--- config.mk ---
export PLATFORM = ihp-sg13g2
export DESIGN_NAME = cache_arbiter
export DESIGN_NICKNAME = d
export VERILOG_FILES = /design/src/rtl/cache_arbiter.sv
export SDC_FILE = /design/constraint.sdc
export NUM_CORES = 1
export LEC_CHECK = 0
export ABC_AREA = 1
export ABC_CLOCK_PERIOD_IN_PS = 1400
export BUFFER_PORTS_ARGS = -buffer_cell sg13g2_buf_2
export CAP_MARGIN = 10
export CORE_MARGIN = 24
export CORE_UTILIZATION = 40
export DETAILED_ROUTE_END_ITERATION = 8
export GPL_TIMING_DRIVEN = 0
export HOLD_SLACK_MARGIN = 0.1
export PLACE_DENSITY_LB_ADDON = 0.2
export SLEW_MARGIN = 15
export SYNTH_ARGS = -nofsm -noshare
export SYNTH_HDL_FRONTEND = slang
export SYNTH_SLANG_ARGS = --single-unit
--- constraint.sdc ---
create_clock -name clock -period 1.4 [get_ports clock]
set_input_delay 0.28 -clock clock [delete_from_list [all_inputs] [get_ports clock]]
set_output_delay 0.28 -clock clock [all_outputs]
set_load 0.02 [all_outputs]
--- src/rtl/cache_arbiter.sv ---
// Two-client arbiter (display fetcher, host port) in front of the byte cache.
// Define ARB_ROUND_ROBIN_EN to alternate grants instead of display priority with a starvation limit.
module cache_arbiter #(
  parameter int unsigned STARVE_LIMIT = 8,
  parameter int unsigned ADDR_W       = 24
) (
  input  logic              clock,
  input  logic              reset,
  input  logic              d_req,
  input  logic [ADDR_W-1:0] d_addr,
  output logic              d_ack,
  output logic [7:0]        d_rdata,
  input  logic              h_req,
  input  logic              h_we,
  input  logic [ADDR_W-1:0] h_addr,
  input  logic [7:0]        h_wdata,
  input  logic              h_bypass,
  input  logic              h_combine,
  output logic              h_ack,
  output logic [7:0]        h_rdata,
  output logic              c_enable,
  output logic              c_read,
  output logic              c_read_en,
  output logic              c_write_en,
  output logic              c_bypass,
  output logic              c_combine,
  output logic [ADDR_W-1:0] c_address,
  output logic [ADDR_W-1:0] c_raw_address,
  output logic [7:0]        c_data_in,
  input  logic              c_busy,
  input  logic [7:0]        c_data_out,
  output logic              owner,
  output logic [1:0]        arb_state
);

  localparam logic [7:0] LIMIT = 8'(STARVE_LIMIT);

  typedef enum logic [1:0] {
    IDLE   = 2'd0,
    ISSUE  = 2'd1,
    SETTLE = 2'd2,
    WAIT   = 2'd3
  } state_t;

  state_t     state, state_nx;
  logic [7:0] starve_ctr, starve_nx;
  logic       grant, grant_host, done;
  logic       host_combine;

  assign host_combine = h_bypass & h_combine & h_we;
  assign arb_state    = state;

  always_comb begin
    state_nx   = state;
    starve_nx  = starve_ctr;
    grant      = 1'b0;
    grant_host = 1'b0;
    done       = 1'b0;
    case (state)
      IDLE: begin
        // An ack is still showing during the first IDLE cycle; holding off here forms the gap cycle.
        if (!d_ack && !h_ack && (d_req || h_req)) begin
          grant    = 1'b1;
          state_nx = ISSUE;
`ifdef ARB_ROUND_ROBIN_EN
          grant_host = h_req && (!d_req || !owner);
`else
          grant_host = h_req && (!d_req || starve_ctr == LIMIT);
`endif
        end
`ifdef ARB_ROUND_ROBIN_EN
        starve_nx = '0;
`else
        if (!h_req || grant_host) starve_nx = '0;
        else if (grant && starve_ctr != LIMIT) starve_nx = starve_ctr + 8'd1;
`endif
      end
      ISSUE:  state_nx = SETTLE;
      SETTLE: begin
        state_nx = c_busy ? WAIT : IDLE;
        done     = !c_busy;
      end
      WAIT: begin
        if (!c_busy) begin
          state_nx = IDLE;
          done     = 1'b1;
        end
      end
      default: state_nx = IDLE;
    endcase
  end

  always_ff @(posedge clock) begin
    if (reset) begin
      state         <= IDLE;
      starve_ctr    <= '0;
      c_enable      <= 1'b0;
      c_read        <= 1'b0;
      c_read_en     <= 1'b0;
      c_write_en    <= 1'b0;
      c_bypass      <= 1'b0;
      c_combine     <= 1'b0;
      c_address     <= '0;
      c_raw_address <= '0;
      c_data_in     <= '0;
      d_ack         <= 1'b0;
      h_ack         <= 1'b0;
      d_rdata       <= '0;
      h_rdata       <= '0;
      owner         <= 1'b0;
    end else begin
      state      <= state_nx;
      starve_ctr <= starve_nx;
      c_enable   <= grant;
      d_ack      <= done && !owner;
      h_ack      <= done && owner;
      if (grant) begin
        owner <= grant_host;
        if (grant_host) begin
          c_read        <= !h_we;
          c_read_en     <= !h_we;
          c_write_en    <= h_we;
          c_bypass      <= h_bypass;
          c_combine     <= host_combine;
          c_address     <= host_combine ? {1'b0, h_addr[ADDR_W-1:1]} : h_addr;
          c_raw_address <= h_addr;
          c_data_in     <= h_wdata;
        end else begin
          c_read        <= 1'b1;
          c_read_en     <= 1'b1;
          c_write_en    <= 1'b0;
          c_bypass      <= 1'b0;
          c_combine     <= 1'b0;
          c_address     <= d_addr;
          c_raw_address <= d_addr;
        end
      end
      if (state == WAIT && !c_busy && c_read) begin
        if (owner) h_rdata <= c_data_out;
        else       d_rdata <= c_data_out;
      end
    end
  end

endmodule

After elaboration in Yosys (flattened, before gate mapping)
Cells that the tools add are included. Widths: inputs -> output; s select.

Bits in registers: 90. Bits in latches: 0. RAM bits: 0. Bits in read-only memories: 0. Output and inout bits: 83. Word-level logic and storage cells: 72. Memories kept: 0.

Add/subtract/negate cells: 1. $mul: 0. Div/mod/pow operators: 0. Order comparisons: 0. Equal/unequal tests: 7. Shifts and indexed selects: 0. Mux-type cells: 21. Bitwise operators: 3. Reduce and logical (&&, ||, !) cells: 25.

Operators by type and width (number): $mux 24 (3); $mux 8 (2); $mux 1 (11); $reduce_and 2->1 (5); $add 8x1->8 const B (1); $eq 8x4->1 const B (1); $logic_and 1x1->1 (8); $ne 8x4->1 const B (1); $pmux 2 s4 (1); $logic_not 1->1 (7); $mux 2 (3); $eq 2x2->1 const B (2); $ne 2x2->1 const B (2); $logic_or 1x1->1 (3); $and 1x1->1 (2); $eq 2x1->1 const B (1); $logic_not 2->1 (1); $pmux 1 s2 (1); $reduce_bool 2->1 (1); $not 1->1 (1).

Longest topological paths before layout
Gate-level depths: netlist of the first run.

Word-level depth: 8. Gate-level depth with buffers: 11. Depth with buffers taken out: 10.

Worst setup path before layout of the first run
No wires, ideal clock.

Path kind: register to register. Start point: reg state[1], in the netlist arb_state[1]. End point: reg c_address[10]. Setup time: 0.124 ns. Data arrival time: 0.921 ns. Required time: 1.276 ns. Slack: 0.355 ns. Cell stages (with the launch flop): 9. Path buffers: 1. Path through: dfrbpq_1 -> nor2_2 -> nand2_2 -> nor2_2 -> nand2_2 -> nor2_2 -> buf_8 -> o21ai_1 -> a21oi_1.

Word-level cells in the longest chain between the ends: 3.

Ends and longest elaborated chain: from (decl) (RTL line 45) `state_t state, state_nx;`; from (signal assigned) (RTL line 112) `state <= state_nx;`; $logic_not 2->1 * (RTL line 59) `case (state)`; $mux 1 (RTL line 59); $mux 24 (RTL line 119) `if (grant_host) begin`; to (signal assigned) (RTL line 125) `c_address <= host_combine ? {1'b0, h_addr[ADDR_W-1:1]} : h_addr;`; to (signal assigned) (RTL line 134) `c_address <= d_addr;`; to (decl) (RTL line 27) `output logic [ADDR_W-1:0] c_address,`.

Mark *: on every way between the ends. The rest lies on a longest branch, timed or not. A chain may end at the register's enable or synchronous reset.

Final worst setup path of the first run
Start point: reg starve_ctr[6]. End point: reg c_address[14].

Word-level cells in the longest chain between the ends: 7.

Ends and longest elaborated chain: from (decl) (RTL line 46) `logic [7:0] starve_ctr, starve_nx;`; from (signal assigned) (RTL line 113) `starve_ctr <= starve_nx;`; $eq 8x4->1 (RTL line 68) `grant_host = h_req && (!d_req || starve_ctr == LIMIT);`; $logic_or 1x1->1 (RTL line 68); $logic_and 1x1->1 (RTL line 68); $mux 1 (RTL line 62) `if (!d_ack && !h_ack && (d_req || h_req)) begin`; $mux 1 (2 in series) (RTL line 59); $mux 24 (RTL line 119).

Every way passes these cells. The select of a mux whose other input is x is not followed.

==> impl_results.md, run 1 <==
- Synthesized area: roughly 8000 um^2
- Largest family of logic cells by synthesized area: compound AO/OA/AOI/OAI gates
- Clock transition at the registers of the reported paths: approximately 30 ps
- Simple-gate share of the synthesized area: 0.111
- Ports: roughly 160
- Critical Path RT: about 1600 ps
- Ant diodes: 0
- Layout area overhead: 39.9%
- Outcome: complete, but fails checks
- Failing checks: max-fanout violations
- Slew HR: 0.906
- Post-DP Area: approximately 10000 um^2
- Final setup viols: 0
- Vias in the first global route: 4477
- Num CTS Buffers: 17
- CTS tree: done
- Pin count of the biggest net entering global routing: 17
- Routed Metal4 length: approximately 800 um
- Insertion delay to the later sink of the worst-skew pair: slightly below 300 ps
- RSZ-0062 raised after global routing: no
- Setup ws final: 108 ps
- Max-cap violation count: 0
- DP Worst Slack: -396 ps
- Chip Width: roughly 190 um
- Filler cells: approximately 1100
- CP Capture Type: register
- Share of cells above drive strength 1: 0.260
- Min Hold Slack: about 140 ps
- Post-synthesis xor/xnor area fraction: 0
- Routed WL per cell: ~26 um
- Starting Density: 0.416
- Htree depth: 4
- Compound-Gate Fraction of Synth Area: 0.231
- Count of input and output buffers: ~150
- Max-fanout violation count: 1
- Most frequent cells in the layout: buf_2, o21ai_1, inv_1
- GRT overflow: 0
- Cells along the critical path: inv_1, nand2_1, nor2_1, nand2_1, nand2_2, nand2_2, buf_4, buf_4, buf_8, buf_8, nor2_1, o21ai_1, a21oi_1
- Synth cell types: 21
- Die Ht: ~190 um
- Number of routed nets with antenna violations: 0
- Final instance area: 11100 um^2
- Critical-path top delay cell: dfrbpq_2
- Yosys warns: 1
- Critical-path maximum fanout: 8
- Core Region: 19100 um^2
- Final Hold Vio Count: 0
- DRC violations left: 0
- LEAKAGE: ~560 nW
- Arr. time, crit path: between 1000 and 1500 ps
- Setup CP Type: reg2reg
- DR WL Metal3: approximately 9.5 mm
- Fin crit period: 1290 ps
- Final wirelength: roughly 22 mm
- Die ar.: about 36000 um^2
- Tap Count: 0
- Nets@finish: 898
- Sequential fraction of the synthesis area: 0.554
- Final Skew: between 3 and 4 ps
- Period utilisation layout: 0.923
- # rows: 36
- Mapped Cells: roughly 530
- Syn avg cell area: around 15 um^2
- Num Clock Sinks: 90
- 1st-pass router iterations: 4
- Gp weighted congestion: 0.555
- Max-slew violation count: 0
- Critical path launch point type: register
- Initial antenna violation count: 0
- First-pass GRT wire length: ~32 mm
- Via count: about 4200
- Achievable Freq: ~770 MHz
- Pwr per Cell Area: approximately 670 nW/um^2
- Post-synthesis register bit count: 90
- Initial DRC Count: about 200
- Layout Utilization: 0.582
- Leading cell type in the layout, fill and taps excluded: buf_2
- Peak supply drop: between 5 and 6 mV
- Clock buffer depth: 2
- Vias per Instance: 5.10
- Root buffer cell: buf_8
- Metal2 Routed Length: ~12 mm
- DP HPWL: around 18 mm
- Total Routing Usage GR: 0.0813
- Hold Path Class: in2reg
- Mux contribution to synthesized area: 0
- Slowest stage delay, CP: 190 ps
- Slew @ Worst Pin: between 200 and 250 ps
## kinds of logic after synthesis
family          Yosys count
simple gates            111
buf+inv                 124
other cells               1
flops                    90
compound gates          202
## final timing paths
path,from,end,slack [ps],cells after the start
max,starve_ctr[6]$_SDFFE_PP0P_,c_address[14]$_SDFFE_PP0P_,110,13
min,h_we,c_read_en$_SDFFE_PP0P_,140,2
max reg2reg,starve_ctr[6]$_SDFFE_PP0P_,c_address[14]$_SDFFE_PP0P_,110,13
min reg2reg,c_data_in[7]$_SDFFE_PP0P_,c_data_in[7]$_SDFFE_PP0P_,280,2
## final cells by class
type / count / area, um^2 / share of cell area
multi-input cells: 313 / 2750 / 0.247
tie cells: 90 / 653 / 0.0586
clock buffers: 17 / 749 / 0.0673
clock inverters: 6 / 32.7 / 0.00293
plain buffers: 34 / 334 / 0.0300
inverters: 90 / 497 / 0.0446
repair buffers: 190 / 1710 / 0.153
flip-flops and latches: 90 / 4420 / 0.397
## state kept, by name, summed over array words and instances, names as in the netlist, 2 cells and up
signal         cells
c_raw_address     24
c_address         24
h_rdata            8
d_rdata            8
c_data_in          8
starve_ctr         8
arb_state          2
## where the power goes
group	internal, mW	switching, mW
combinational	0.383	0.656
clock	1.72	0.812
sequential	3.81	0.0924
## synth_stat cells
cell / number / share of area
a21oi_1: 81 / 0.092
a22oi_1: 2 / 0.0027
buf_1: 21 / 0.019
buf_2: 8 / 0.0091
buf_4: 1 / 0.0018
buf_8: 4 / 0.012
dfrbpq_1: 90 / 0.55
inv_1: 86 / 0.059
inv_2: 4 / 0.0036
nand2_1: 45 / 0.041
nand2_2: 3 / 0.0041
nand2b_1: 1 / 0.0011
nand3_1: 7 / 0.0080
nand4_1: 1 / 0.0014
nor2_1: 34 / 0.031
nor2_2: 5 / 0.0068
nor2b_1: 2 / 0.0023
nor3_1: 12 / 0.014
nor4_1: 1 / 0.0014
o21ai_1: 119 / 0.14
tiehi: 1 / 0.00091
## per-layer routing
layer   vias up  share of wire  global-route usage
Metal5        -              0                   0
Metal4        0          0.036             0.00594
Metal3       93           0.43               0.127
Metal2     1839           0.53               0.202
Metal1     2299              -                   -
## worst max-delay path, delay by kind of cell (launching register included)
| family | cells | cell delay (ps) |
|---|---|---|
| flops | 1 | 190 |
| compound gates | 2 | 150 |
| buf+inv | 5 | 400 |
| simple gates | 6 | 420 |
## metrics by stage
stage                     setup TNS (ps)  cells  total power [mW]
after floorplan                        0    617              4.46
after detailed placement           -6330    800              4.94
final                                  0    830              7.47
after CTS                              0    826              7.50
after global routing                   0    830              7.74
after global placement                 0    770              4.88
## timing repair
item	CTS	global route
endpoints found under the setup margin	43	44
pin swaps	2	4
setup buffers	3	4
hold buffers	0	0
gates resized for setup	5	22
Note: power is estimated with default switching activity, not from simulation.
==> run 2, diff against run 1 <==
--- a/config.mk
+++ b/config.mk
@@ -10,7 +10,7 @@
 export BUFFER_PORTS_ARGS = -buffer_cell sg13g2_buf_2
 export CAP_MARGIN = 10
 export CORE_MARGIN = 24
-export CORE_UTILIZATION = 40
+export CORE_UTILIZATION = 52
 export DETAILED_ROUTE_END_ITERATION = 8
 export GPL_TIMING_DRIVEN = 0
 export HOLD_SLACK_MARGIN = 0.1
==> constraint.sdc (replaced) <==
create_clock -name clock -period 1.4 [get_ports clock]
set_input_delay 0.28 -clock clock [delete_from_list [all_inputs] [get_ports clock]]
set_output_delay 0.28 -clock clock [all_outputs]
set_load 0.005 [all_outputs]
==> impl_results.md, run 2 (synthesis results as in run 1) <==
- Num Clock Sinks: 90
- Vias per Instance: 5.30
- Number of routed nets with antenna violations: 0
- Tap Count: 0
- Initial antenna violation count: 0
- Final wirelength: 20.5 mm
- RSZ-0062 raised after global routing: no
- Nets@finish: 895
- Clock transition at the registers of the reported paths: roughly 30 ps
- Gp weighted congestion: 0.554
- Via count: ~4400
- Die ar.: 29500 um^2
- Setup CP Type: in2reg
- Htree depth: 4
- Final Power: about 6.3 mW
- DRC violations left: 0
- Failing checks: max-fanout violations
- Slew @ Worst Pin: ~240 ps
- Share of cells above drive strength 1: 0.252
- Root buffer cell: buf_4
- Final setup viols: 0
- Final instance area: approximately 11000 um^2
- Max layer used: Metal4
- Clock Power Share: 0.244
- Final Hold Vio Count: 0
- Setup ws final: 52.9 ps
- First-pass GRT wire length: 30.8 mm
- 1st-pass router iterations: 4
- DP HPWL: about 17 mm
- Max-fanout violation count: 1
- Layout area overhead: 34.7%
- Dpl cells: 800
- Crit path launch: h_we
- Sequential power share: 0.615
- Sw Ratio: 0.202
- Hold Path Class: in2reg
- Critical Path RT: 1610 ps
- Metal2 Routed Length: approximately 11 mm
- Critical-path maximum fanout: 8
- Regs by FF count: c_address: 24 flops, c_raw_address: 24 flops
- Most frequent cells in the layout: buf_2, o21ai_1, inv_1
- Pwr per Cell Area: ~590 nW/um^2
- Vias in the first global route: 4512
- CTS tree: done
- Routed WL per cell: approximately 25 um
- Die Ht: between 150 and 200 um
- CP Capture Type: register
- DR WL Metal3: 8.74 mm
- # rows: 32
- Outcome: complete, but fails checks
- Worst R2R End: c_address[14]$_SDFFE_PP0P_
- Period utilisation layout: 0.962
- Num CTS Buffers: 17
- Post-route insts no fill: just over 800
- Max-cap violation count: 0
- Leading cell type in the layout, fill and taps excluded: buf_2
- Insertion delay to the later sink of the worst-skew pair: approximately 340 ps
- Count of input and output buffers: between 150 and 200
- Slew HR: 0.905
- Arr. time, crit path: 1560 ps
- Setup tns final: 0 ps
- LEAKAGE: 316 nW
- WHS Endpoint: h_ack$_SDFF_PP0_
- Hold_sp: reset
- Hold depth: 2
- Clock buffer depth: 2
- DP Worst Slack: -338 ps
- Ant diodes: 0
- Peak supply drop: roughly 11 mV
- Achievable Freq: between 700 and 800 MHz
- Initial DRC Count: approximately 240
- Starting Density: 0.534
- Chip Width: 172 um
- Psw: 1.28 mW
- Comb power frac: 0.141
- Fin crit period: 1350 ps
- Reg-to-reg critical path startpoint: arb_state[1]$_SDFFE_PP0P_
- Reg2Reg Setup Slack: 110 ps
- Layout Utilization: 0.719
- Max-slew violation count: 0
- Ports: 155
- GRT overflow: 0
- Pin count of the biggest net entering global routing: 17
- Total Routing Usage GR: 0.0944
- Post-DP Area: 10200 um^2
- Core Region: approximately 15000 um^2
- Internal Power: approximately 5 mW
- R2R depth: 10
- Critical path launch point type: input pin
- Final Skew: between 3 and 4 ps
- Routed Metal4 length: ~830 um
- Min Hold Slack: around 120 ps
==> run 2: cell count changes in the layout (fill, tap and decap cells not counted), sizes merged <==
cell | previous run | this run
dlygate4sd3 | 0 | 1
buf | 241 | 237
==> run 2: area by class of cell <==
class,count,area [um^2]
Buffer,34,334
Clock buffer,17,392
Clock inverter,6,32.7
Fill cell,770,4190
Inverter,90,497
Multi-Input combinational cell,313,2730
Sequential cell,90,4410
Tie cell,90,653
Timing Repair Buffer,187,1690
==> run 2: power groups by stage <==
stage | clock (mW) | combinational, mW | sequential [mW]
2_1_floorplan | 0 | 0.408 | 3.91
3_3_place_gp | 0 | 0.806 | 3.91
3_5_place_dp | 0 | 0.868 | 3.92
4_1_cts | 1.56 | 0.882 | 3.89
5_1_grt | 1.67 | 0.993 | 3.90
6_report | 1.54 | 0.890 | 3.89
==> run 2: metal layers <==
metal | GRT usage | up-vias
Metal4 | 0.00324 | 0
Metal3 | 0.142 | 114
Metal1 | - | 2294
Metal2 | 0.244 | 1975
Metal5 | 0 | -
==> run 2: worst max-delay path by stage <==
stage | to | slack [ps] | depth (start not counted)
after floorplan | starve_ctr[7]$_SDFFE_PP0P_ | 380 | 9
after global placement | c_raw_address[16]$_SDFFE_PP0P_ | 90 | 7
after detailed placement | c_address[14]$_SDFFE_PP0P_ | -340 | 11
after CTS | c_address[3]$_SDFFE_PP0P_ | 3 | 10
after global routing | c_address[8]$_SDFFE_PP0P_ | 1 | 9
final | c_address[11]$_SDFFE_PP0P_ | 50 | 9
==> run 2: worst max-delay path, stage by stage <==
cell and delay (ps):
dlygate4sd3_1 340, buf_2 90, nand3_1 130, inv_1 150
buf_1 140, buf_1 190, nand2_1 90, o21ai_1 50
a21oi_1 80
==> run 2: timing repair <==
item,in CTS,in global routing
hold endpoints to repair,1,0
gates resized for setup,6,11
pin swaps,0,2
hold buffers,1,0
endpoints found under the setup margin,30,38
setup buffers,1,2
==> run 3, diff against run 2 <==
--- a/config.mk
+++ b/config.mk
@@ -5,7 +5,6 @@
 export SDC_FILE = /design/constraint.sdc
 export NUM_CORES = 1
 export LEC_CHECK = 0
-export ABC_AREA = 1
 export ABC_CLOCK_PERIOD_IN_PS = 1400
 export BUFFER_PORTS_ARGS = -buffer_cell sg13g2_buf_2
 export CAP_MARGIN = 10
==> impl_results.md, run 3 <==
- Nets@finish: about 850
- Period utilisation layout: 0.989
- Critical-path top delay cell: dfrbpq_2
- Post-DP Area: 10300 um^2
- Mapped Cells: about 460
- Delay-heaviest family, CP: buffers and inverters
- Chip Width: between 150 and 200 um
- Reg-to-reg critical path startpoint: h_ack$_SDFF_PP0_
- Num Clock Sinks: 90
- Synth cell count leaders: nor2_1, dfrbpq_1, nor4_1
- 1st-pass router iterations: 4
- Regs by FF count: c_address: 24 flops, c_raw_address: 24 flops
- # rows: 32
- GRT overflow: 0
- Routed WL per cell: 27.2 um
- Outcome: complete, but fails checks
- Max-fanout violation count: 1
- Htree depth: 4
- R2R depth: 10
- DRC violations left: 0
- DP HPWL: ~16 mm
- Final instance area: 11400 um^2
- CTS tree: done
- Prevailing post-synth register cell: dfrbpq_1
- Yosys warns: 1
- Hold depth: 3
- Min Hold Slack: about 120 ps
- Arr. time, crit path: between 1500 and 2000 ps
- Clock buffer depth: 2
- Synth area leaders: dfrbpq_1, nor2_1, nor4_1
- Peak supply drop: 17.4 mV
- Slew HR: 0.869
- Final Hold Vio Count: 0
- Setup CP Type: reg2reg
- Max-cap violation count: 0
- Gp weighted congestion: between 0.5 and 0.6
- Yosys top cell by area: dfrbpq_1
- Insertion delay to the later sink of the worst-skew pair: 340 ps
- Syn avg cell area: around 17 um^2
- Share of cells above drive strength 1: 0.338
- Final wirelength: approximately 21 mm
- Crit path launch: h_ack$_SDFF_PP0_
- Most frequent cells in the layout: buf_2, nor2_1, tiehi
- Vias per Instance: approximately 5.5
- Achievable Freq: 722 MHz
- Die Ht: 172 um
- Leading cell type in the layout, fill and taps excluded: buf_2
- Pwr per Cell Area: around 560 nW/um^2
- Synth cell types: 28
- Critical-path maximum fanout: 8
- Die ar.: roughly 30000 um^2
- Crit-path most repeated cell: buf_8
- Sequential fraction of the synthesis area: 0.550
- Top-area cell type share of the netlist area: 0.550
- Final setup viols: 0
- Count of input and output buffers: between 150 and 200
- Most frequent cell after synthesis: nor2_1
- Final Skew: approximately 4.0 ps
- Vias in the first global route: roughly 4300
- Pin count of the biggest net entering global routing: 17
- Critical path launch point type: register
- Ant diodes: 0
- Core Region: 15000 um^2
- Worst R2R End: c_data_in[1]$_SDFFE_PP0P_
- Setup tns final: 0 ps
- Starting Density: 0.535
- Fin crit period: 1380 ps
- First-pass GRT wire length: slightly above 30 mm
- LEAKAGE: between 300 and 400 nW
- Initial DRC Count: between 200 and 250
- Root buffer cell: buf_4
- Filler cells: between 600 and 700
- Clock transition at the registers of the reported paths: 30 ps
- Max-slew violation count: 0
- Number of routed nets with antenna violations: 0
- Post-synthesis register bit count: 90
- Slowest stage delay, CP: between 150 and 200 ps
- Cells along the critical path: nor4_2, buf_2, nand2_2, a21o_2, buf_8, buf_8, buf_8, buf_4, nand2_1, a21oi_2
- WHS Endpoint: h_rdata[4]$_SDFFE_PP0P_
- Slew @ Worst Pin: 328 ps
- Num CTS Buffers: 17
- Initial antenna violation count: 0
- Reg2Reg Setup Slack: approximately 16 ps
- Hold_sp: c_data_out[4]
- Synthesized area: roughly 8000 um^2
- Bufs and invs on worst path: 5
- Total Routing Usage GR: 0.0923
- Layout area overhead: 41.6%
- CP Capture Type: register
- Via count: 4247
- Tap Count: 0
- Failing checks: max-fanout violations
- Ports: 155
- Hold Path Class: in2reg
- Critical Path RT: approximately 1600 ps
run 3: changes by cell type in the layout (fill, tap and decap cells not counted), sizes merged, moves of 24 or more:
cell	change
inv	-81
nor2	+66
o21ai	-114
mux2	+24
nor4	+47
a21oi	-49
run 3: final cells by class:
class	count	area, um^2	area share
flip-flops and latches	90	4420	0.389
clock inverters	6	32.7	0.00288
clock buffers	17	392	0.0345
plain buffers	35	435	0.0383
repair buffers	202	1950	0.171
multi-input cells	328	3430	0.302
tie cells	90	653	0.0575
inverters	9	49.0	0.00431
run 3: worst max-delay path by stage:
stage	endpoint	depth (start not counted)
2_1_floorplan	c_raw_address[22]$_SDFFE_PP0P_	8
3_3_place_gp	d_rdata[5]$_SDFFE_PP0P_	6
3_5_place_dp	c_address[19]$_SDFFE_PP0P_	9
4_1_cts	c_raw_address[19]$_SDFFE_PP0P_	8
5_1_grt	c_data_in[1]$_SDFFE_PP0P_	10
6_report	c_data_in[1]$_SDFFE_PP0P_	10
run 3: logic make-up after synthesis:
group           after synthesis  share of synthesized area
compound gates               44                     0.0536
xor+xnor                      6                     0.0109
buf+inv                      45                     0.0604
flops                        90                      0.550
mux                          24                     0.0543
other cells                   1                   0.000905
simple gates                254                      0.270
run 3: what timing repair did:
item	in CTS	in global routing
setup buffers	11	7
hold buffers	0	2
gates resized for setup	29	66
hold endpoints to repair	0	2
pin swaps	8	11
endpoints found under the setup margin	65	58
run 3: through the flow:
| step | util | worst slack [ps] | power [mW] | instances |
|---|---|---|---|---|
| CTS | 0.727 | -10.1 | 6.30 | 771 |
| finish | 0.758 | 15.5 | 6.41 | 777 |
| detailed placement | 0.686 | -453 | 4.74 | 737 |
| global route | 0.758 | -90.1 | 6.64 | 777 |
| floorplan | - | 236 | 4.29 | 553 |
| global placement | 0.671 | 6.15 | 4.68 | 706 |
run 3: power by group:
group / internal (mW) / switching, mW / total, mW
sequential: 3.77 / 0.0794 / 3.85
combinational: 0.498 / 0.537 / 1.04
clock: 0.875 / 0.652 / 1.53
total: 5.14 / 1.27 / 6.41
run 3: worst reg2reg max path: stages, from the launching register on:
cell	delay, ps
dfrbpq_2	190
nor4_2	190
buf_2	140
nand2_2	70
a21o_2	170
buf_8	90
buf_8	90
buf_8	80
buf_4	90
nand2_1	70
a21oi_2	70
run 3: metal layers:
| layer | up-vias | global-route usage | wire [um] |
|---|---|---|---|
| Metal5 | - | 0 | 0 |
| Metal4 | 0 | 0.000154 | 731 |
| Metal3 | 137 | 0.141 | 8820 |
| Metal2 | 1906 | 0.239 | 11600 |
| Metal1 | 2204 | - | - |
